[src/rtl/matrix_pkg.sv]
// Shared definitions for the matrix datapath: element geometry, opcodes and
// the element-select helper used wherever a packed result matrix is read.
package matrix_pkg;

  localparam int ELEM_W  = 8;
  localparam int DIM_MAX = 5;
  localparam int MAT_W   = ELEM_W * DIM_MAX * DIM_MAX;
  localparam int IDX_W   = 3;

  localparam logic [2:0] OP_ADD       = 3'b000;
  localparam logic [2:0] OP_SUB       = 3'b001;
  localparam logic [2:0] OP_MUL       = 3'b010;
  localparam logic [2:0] OP_TRANSPOSE = 3'b011;
  localparam logic [2:0] OP_SCALE     = 3'b100;
  localparam logic [2:0] OP_END       = 3'b111;

  // Element (row,col) always lives at the 5x5 position, whatever the active N.
  function automatic logic [ELEM_W-1:0] elem_at(input logic [MAT_W-1:0] m,
                                                input logic [IDX_W-1:0] row,
                                                input logic [IDX_W-1:0] col);
    return m[ELEM_W * (DIM_MAX * int'(row) + int'(col)) +: ELEM_W];
  endfunction

endpackage

[src/rtl/matrix_index_counter.sv]
// Row-major (row, col) sequencer over an N x N matrix; last flags (N-1, N-1).
module matrix_index_counter
  import matrix_pkg::*;
(
  input  logic             clk,
  input  logic             reset,
  input  logic             clear,
  input  logic             advance,
  input  logic [IDX_W-1:0] n,
  output logic [IDX_W-1:0] row,
  output logic [IDX_W-1:0] col,
  output logic             last
);

  logic col_wrap;

  assign col_wrap = (col == n - IDX_W'(1));
  assign last     = col_wrap && (row == n - IDX_W'(1));

  // NOTE: sequential state uses non-blocking assignments so every register
  // samples the pre-edge values of its neighbours.
  always_ff @(posedge clk) begin
    if (reset || clear) begin
      row <= '0;
      col <= '0;
    end else if (advance) begin
      if (col_wrap) begin
        col <= '0;
        row <= row + IDX_W'(1);
      end else begin
        col <= col + IDX_W'(1);
      end
    end
  end

endmodule

[src/rtl/matrix_writeback.sv]
// Streams one captured 5x5 result matrix (active N x N corner) to memory in
// row-major order, one element per cycle, with done/halted handshaking.
module matrix_writeback
  import matrix_pkg::*;
#(
  parameter int                ADDR_W           = 8,
  parameter logic [ADDR_W-1:0] MEM_BASE_DEFAULT = '0
) (
  input  logic              clk,
  input  logic              reset,
  input  logic              start,
  input  logic [2:0]        opcode,
  input  logic [MAT_W-1:0]  result,
  input  logic [7:0]        matriz_size,
  input  logic [ADDR_W-1:0] base_addr,
  input  logic              base_addr_valid,
  output logic              mem_we,
  output logic [ADDR_W-1:0] mem_addr,
  output logic [7:0]        mem_wdata,
  output logic              busy,
  output logic              done,
  output logic              halted
);

  typedef enum logic [1:0] {IDLE, WRITE, DONE} state_t;

  state_t            state, next_state;
  logic              accept, last, advance;
  logic [IDX_W-1:0]  n_in, cap_n, row, col, nxt_row, nxt_col;
  logic [MAT_W-1:0]  cap_mat;
  logic [ADDR_W-1:0] base_sel;

  logic              mem_we_d, busy_d, done_d, halted_d;
  logic [ADDR_W-1:0] mem_addr_d;
  logic [7:0]        mem_wdata_d;

  assign n_in     = (matriz_size > 8'(DIM_MAX)) ? IDX_W'(DIM_MAX) : matriz_size[IDX_W-1:0];
  assign base_sel = base_addr_valid ? base_addr : MEM_BASE_DEFAULT;
  assign accept   = (state == IDLE) && start && !halted;
  assign advance  = (state == WRITE) && !last;

  matrix_index_counter u_index (
    .clk     (clk),
    .reset   (reset),
    .clear   (accept),
    .advance (advance),
    .n       (cap_n),
    .row     (row),
    .col     (col),
    .last    (last)
  );

  // State register plus the output registers, all fed from the comb blocks.
  always_ff @(posedge clk) begin
    if (reset) begin
      state     <= IDLE;
      mem_we    <= 1'b0;
      mem_addr  <= '0;
      mem_wdata <= '0;
      busy      <= 1'b0;
      done      <= 1'b0;
      halted    <= 1'b0;
    end else begin
      state     <= next_state;
      mem_we    <= mem_we_d;
      mem_addr  <= mem_addr_d;
      mem_wdata <= mem_wdata_d;
      busy      <= busy_d;
      done      <= done_d;
      halted    <= halted_d;
    end
  end

  // NOTE: the captured matrix is pure datapath and is only read after an
  // accept has loaded it, so it carries no reset.
  always_ff @(posedge clk) begin
    if (accept) begin
      cap_mat <= result;
      cap_n   <= n_in;
    end
  end

  always_comb begin
    // NOTE: assign a default before the case so no path leaves the signal
    // unassigned, which would infer a latch.
    next_state = state;
    unique case (state)
      IDLE:    if (accept) next_state = (opcode == OP_END || n_in == '0) ? DONE : WRITE;
      WRITE:   if (last) next_state = DONE;
      DONE:    next_state = IDLE;
      default: next_state = IDLE;
    endcase
  end

  always_comb begin
    mem_we_d    = 1'b0;
    mem_addr_d  = mem_addr;
    mem_wdata_d = mem_wdata;
    busy_d      = 1'b0;
    done_d      = 1'b0;
    halted_d    = halted;
    nxt_row     = row;
    nxt_col     = col + IDX_W'(1);
    if (col == cap_n - IDX_W'(1)) begin
      nxt_row = row + IDX_W'(1);
      nxt_col = '0;
    end
    unique case (state)
      IDLE: begin
        if (accept) begin
          if (opcode == OP_END) begin
            halted_d = 1'b1;
            done_d   = 1'b1;
          end else if (n_in == '0) begin
            done_d = 1'b1;
          end else begin
            // First element comes straight from the inputs on the capture edge.
            mem_we_d    = 1'b1;
            busy_d      = 1'b1;
            mem_addr_d  = base_sel;
            mem_wdata_d = result[ELEM_W-1:0];
          end
        end
      end
      WRITE: begin
        if (last) begin
          done_d = 1'b1;
        end else begin
          // Row-major order makes base + row*N + col a simple running increment.
          mem_we_d    = 1'b1;
          busy_d      = 1'b1;
          mem_addr_d  = mem_addr + ADDR_W'(1);
          mem_wdata_d = elem_at(cap_mat, nxt_row, nxt_col);
        end
      end
      default: ;
    endcase
  end

endmodule

[config.mk]
export PLATFORM = ihp-sg13g2
export DESIGN_NAME = matrix_writeback
export DESIGN_NICKNAME = d
export VERILOG_FILES = /design/src/rtl/matrix_pkg.sv /design/src/rtl/matrix_index_counter.sv /design/src/rtl/matrix_writeback.sv
export SDC_FILE = /design/constraint.sdc
export NUM_CORES = 1
export LEC_CHECK = 0
export BUFFER_PORTS_ARGS = -buffer_cell sg13g2_buf_2
export CAP_MARGIN = 40
export CORE_ASPECT_RATIO = 1.4
export CORE_UTILIZATION = 35
export DETAILED_ROUTE_END_ITERATION = 8
export MAX_ROUTING_LAYER = Metal4
export PLACE_DENSITY = 0.61
export SETUP_SLACK_MARGIN = 0.15
export SLEW_MARGIN = 20
export SYNTH_ARGS = -nofsm -noshare
export SYNTH_HDL_FRONTEND = slang
export SYNTH_HIERARCHICAL = 1
export SYNTH_SLANG_ARGS = --single-unit
[constraint.sdc]
create_clock -name clk -period 1.95 [get_ports clk]
set_input_delay 0.39 -clock clk [delete_from_list [all_inputs] [get_ports clk]]
set_output_delay 0.39 -clock clk [all_outputs]
set_load 0.1 [all_outputs]
==> flow_metrics.py <==
metrics = {
    "power_and_ir_drop": {
        "max-vdd-ir-drop_v": 0.0132,
        "power.leakage_nw": 2210,
        "power_density_nw_per_um2": 483,
    },
    "synthesis": {
        "syn_area_um2": 21600,
        "synth.distinct_cells": 36,
        "ys.flop_type": "dfrbpq_1",
        "yosysTopAreaCell": "dfrbpq_1",
        "yosysTopAreaCellShare_pct": 52.1,
        "synth_warnings": 4,
        "synthTopCellsByArea": "dfrbpq_1 52%, mux2_1 17%, o21ai_1 3.1%",
        "syn_avg_cell_area_um2": 20.1,
        "syn_inst": 1075,
        "seq_area_frac_synth_pct": 52.1,
        "yosys_register_bits": 230,
    },
    "detailed_routing": {
        "dr.first_iter.drc_count": 543,
        "drt_pre_antenna_iters": 5,
        "wl_per_cell_um": 30.5,
        "drc": 0,
        "detail-route-antenna-nets": 0,
        "wl_metal4_mm": 1.87,
        "viasPerCell": 5.73,
        "wl_mm": 52.7,
        "metal2Wirelength_mm": 27.2,
        "vias": 9905,
        "wl_metal3_mm": 23.6,
    },
    "layout": {
        "regArea_um2": 11300,
        "stdcell_area_um2": 28700,
        "nets": 1949,
        "stdcell_count": 1728,
        "multi_input_comb_area_um2": 9320,
        "diodes": 0,
        "nFillCells": 3573,
        "area_growth_syn_to_layout_pct": 32.6,
        "final_util_pct": 47.0,
        "layout-drive-gt1-share_pct": 21.9,
    },
    "sta": {
        "setup-violations-final": 8,
        "layout_min_cycle_time_ps": 2080,
        "rsz0062_at_grt": "true",
        "hold_viol_final": 0,
        "slew_viol_final": 0,
        "setup_ws_ps": -131,
        "clock_skew_ps": 5.90,
        "drv_fanout": 0,
        "max-slew-margin-rel_pct": 85.8,
        "finalSetupTns_ps": -783,
        "period_share_pct": 107,
        "tightest_slew_ps": 356,
        "timing.fmax_mhz": 481,
    },
    "grt": {
        "track_usage_pct": 11.7,
        "grt_max_degree": 9,
        "grt_pass1_vias": 10400,
        "antenna_found_initial": 0,
        "overflow": 0,
        "grt_first_pass_wirelength_mm": 76.8,
    },
    "run": {
        "drv_cap": 0,
    },
    "outcome": {
        "outcome": "finished with violations",
        "violations": "setup timing",
    },
    "setup_path": {
        "path_common_cell": "a22oi_1",
        "critPathBufInv": 6,
        "cpPeakStageDelay_ps": 240,
        "worst-path-max-fanout": 8,
        "crit_path_cell_trace": "buf_1, nor2b_2, a22oi_1, a21o_1, buf_1, and3_2, o21ai_1, buf_2, buf_8, buf_16, buf_16, a21o_1, o21ai_1, a22oi_1, nand4_1, a22oi_1",
        "cp-end-kind": "flip-flop",
        "crit_type": "reg -> reg",
        "required_ps": 2080,
        "slowest_stage": "nand4_1",
        "crit_arrival_ps": 2210,
        "critical-path-top-delay-family": "compound AO/OA/AOI/OAI gates",
        "cp-start-kind": "flip-flop",
    },
    "cts": {
        "clockRootBuffer": "buf_16",
        "cts.sinks": 230,
        "path_clk_slew_ps": 30,
        "cts_made_buffers": 38,
        "htree_levels": 3,
        "clock_path_buffers": 3,
        "cts_tree": "built",
        "hold_buffers": 0,
        "clkLatencyLatePin_ps": 260,
    },
    "die": {
        "die_w_um": 245,
        "die_h_um": 329,
        "ioPinCount": 243,
        "core_area_um2": 61100,
        "rows": 77,
        "die-area_um2": 80700,
        "start_util_pct": 35.4,
        "taps": 0,
    },
    "hold_path": {
        "worstHoldPathType": "in -> reg",
    },
    "place": {
        "port_buffers": 242,
        "hpwl_mm": 43.6,
        "dpl-instance-area_um2": 26500,
        "placed_cells": 1661,
        "gp_congestion": 0.687,
    },
}
## final timing paths
check	from	to	slack, ps	cells past startpoint
setup reg to reg	u_index/col[0]	mem_wdata[0]	-130	16
hold / removal	result[99]	cap_mat[99]	300	3
setup / recovery	u_index/col[0]	mem_wdata[0]	-130	16
hold reg to reg	state[1]	state[1]	300	1
## state kept, by name, summed over array words and instances (netlist names)
signal,count
busy,1
u_index/row,3
mem_wdata,8
cap_n,3
mem_addr,8
state,2
u_index/col,3
done,1
cap_mat,200
halted,1
## Yosys cell counts (3+ instances only)
library cell	count
and4_1	4
dfrbpq_1	230
and3_1	11
nor3_1	20
a21oi_1	48
buf_1	51
or2_1	8
nand2b_1	9
nand4_1	12
buf_2	17
a221oi_1	22
and2_1	13
a21o_1	30
or3_1	4
a22oi_1	37
mux4_1	14
or4_1	3
nor2_1	40
nand3b_1	34
buf_4	12
o21ai_1	75
xnor2_1	6
inv_1	25
mux2_1	205
nand3_1	30
nor2b_1	13
nand2_1	78
nor4_1	6
buf_8	8
## power breakdown
part | switching [mW] | internal, mW
Sequential | 0.321 | 7.30
Clock | 1.48 | 3.06
Combinational | 0.775 | 0.912
Total | 2.58 | 11.3
## layout make-up
type                       instances  share of cell area [%]
clock buffer                      41                    6.48
timing repair buffer             472                    15.4
inverter                          26                   0.500
sequential                       230                    39.3
multi-input combinational        728                    32.5
tie                              230                    5.82
clock inverter                     1                  0.0253
## per-layer routing
layer | GRT usage [%] | share of wire [%] | up-vias
Metal2 | 21.0 | 52 | 4461
Metal1 | - | - | 5165
Metal3 | 13.4 | 45 | 279
Metal4 | 0.206 | 3.5 | 0
Metal5 | - | 0 | -
## kinds of logic after synthesis
family,count (synthesis),synth area share (%)
flip-flops,230,52.1
other,2,0.0671
AO/OA/AOI/OAI,214,10.4
AND/OR/NAND/NOR,287,12.3
buffers and inverters,115,4.98
multiplexers,219,19.7
XOR/XNOR,8,0.537
## layout by cell type, fill, tap and decap left out, drive strengths merged
| master | instances |
|---|---|
| xnor2 | 6 |
| a21o | 30 |
| dfrbpq | 230 |
| nor2 | 40 |
| xor2 | 2 |
| nand2b | 9 |
| or4 | 3 |
| buf | 513 |
| mux4 | 14 |
| a22oi | 37 |
| or2 | 8 |
| nand4 | 12 |
| nand3 | 30 |
| o21ai | 75 |
| tiehi | 230 |
| inv | 27 |
| mux2 | 205 |
| and4 | 4 |
| a221oi | 22 |
| and2 | 13 |
| a21oi | 50 |
| or3 | 4 |
| nor4 | 7 |
| nor3 | 20 |
| nor2b | 13 |
| and3 | 11 |
| nand3b | 34 |
| nand2 | 79 |
## stage by stage
| step | setup slack, ps | power [mW] | hold slack, ps |
|---|---|---|---|
| 5_1_grt | -266 | 14.3 | 263 |
| 3_3_place_gp | -174 | 9.31 | 292 |
| 2_1_floorplan | 57.2 | 8.69 | 273 |
| 3_5_place_dp | -202 | 9.33 | 296 |
| 4_1_cts | -128 | 13.9 | 270 |
| 6_report | -131 | 13.8 | 301 |
## worst reg2reg max path, delay by kind of cell (launching register included)
family	cells	stage delay, ps
compound gates	7	760
buf+inv	6	540
simple gates	3	430
flops	1	210
## repair_timing
item,in CTS,in global routing
endpoints found under the setup margin,8,16
pin swaps,17,27
setup buffers,10,15
resized for setup,13,24
(Power assumes the default switching activity.)
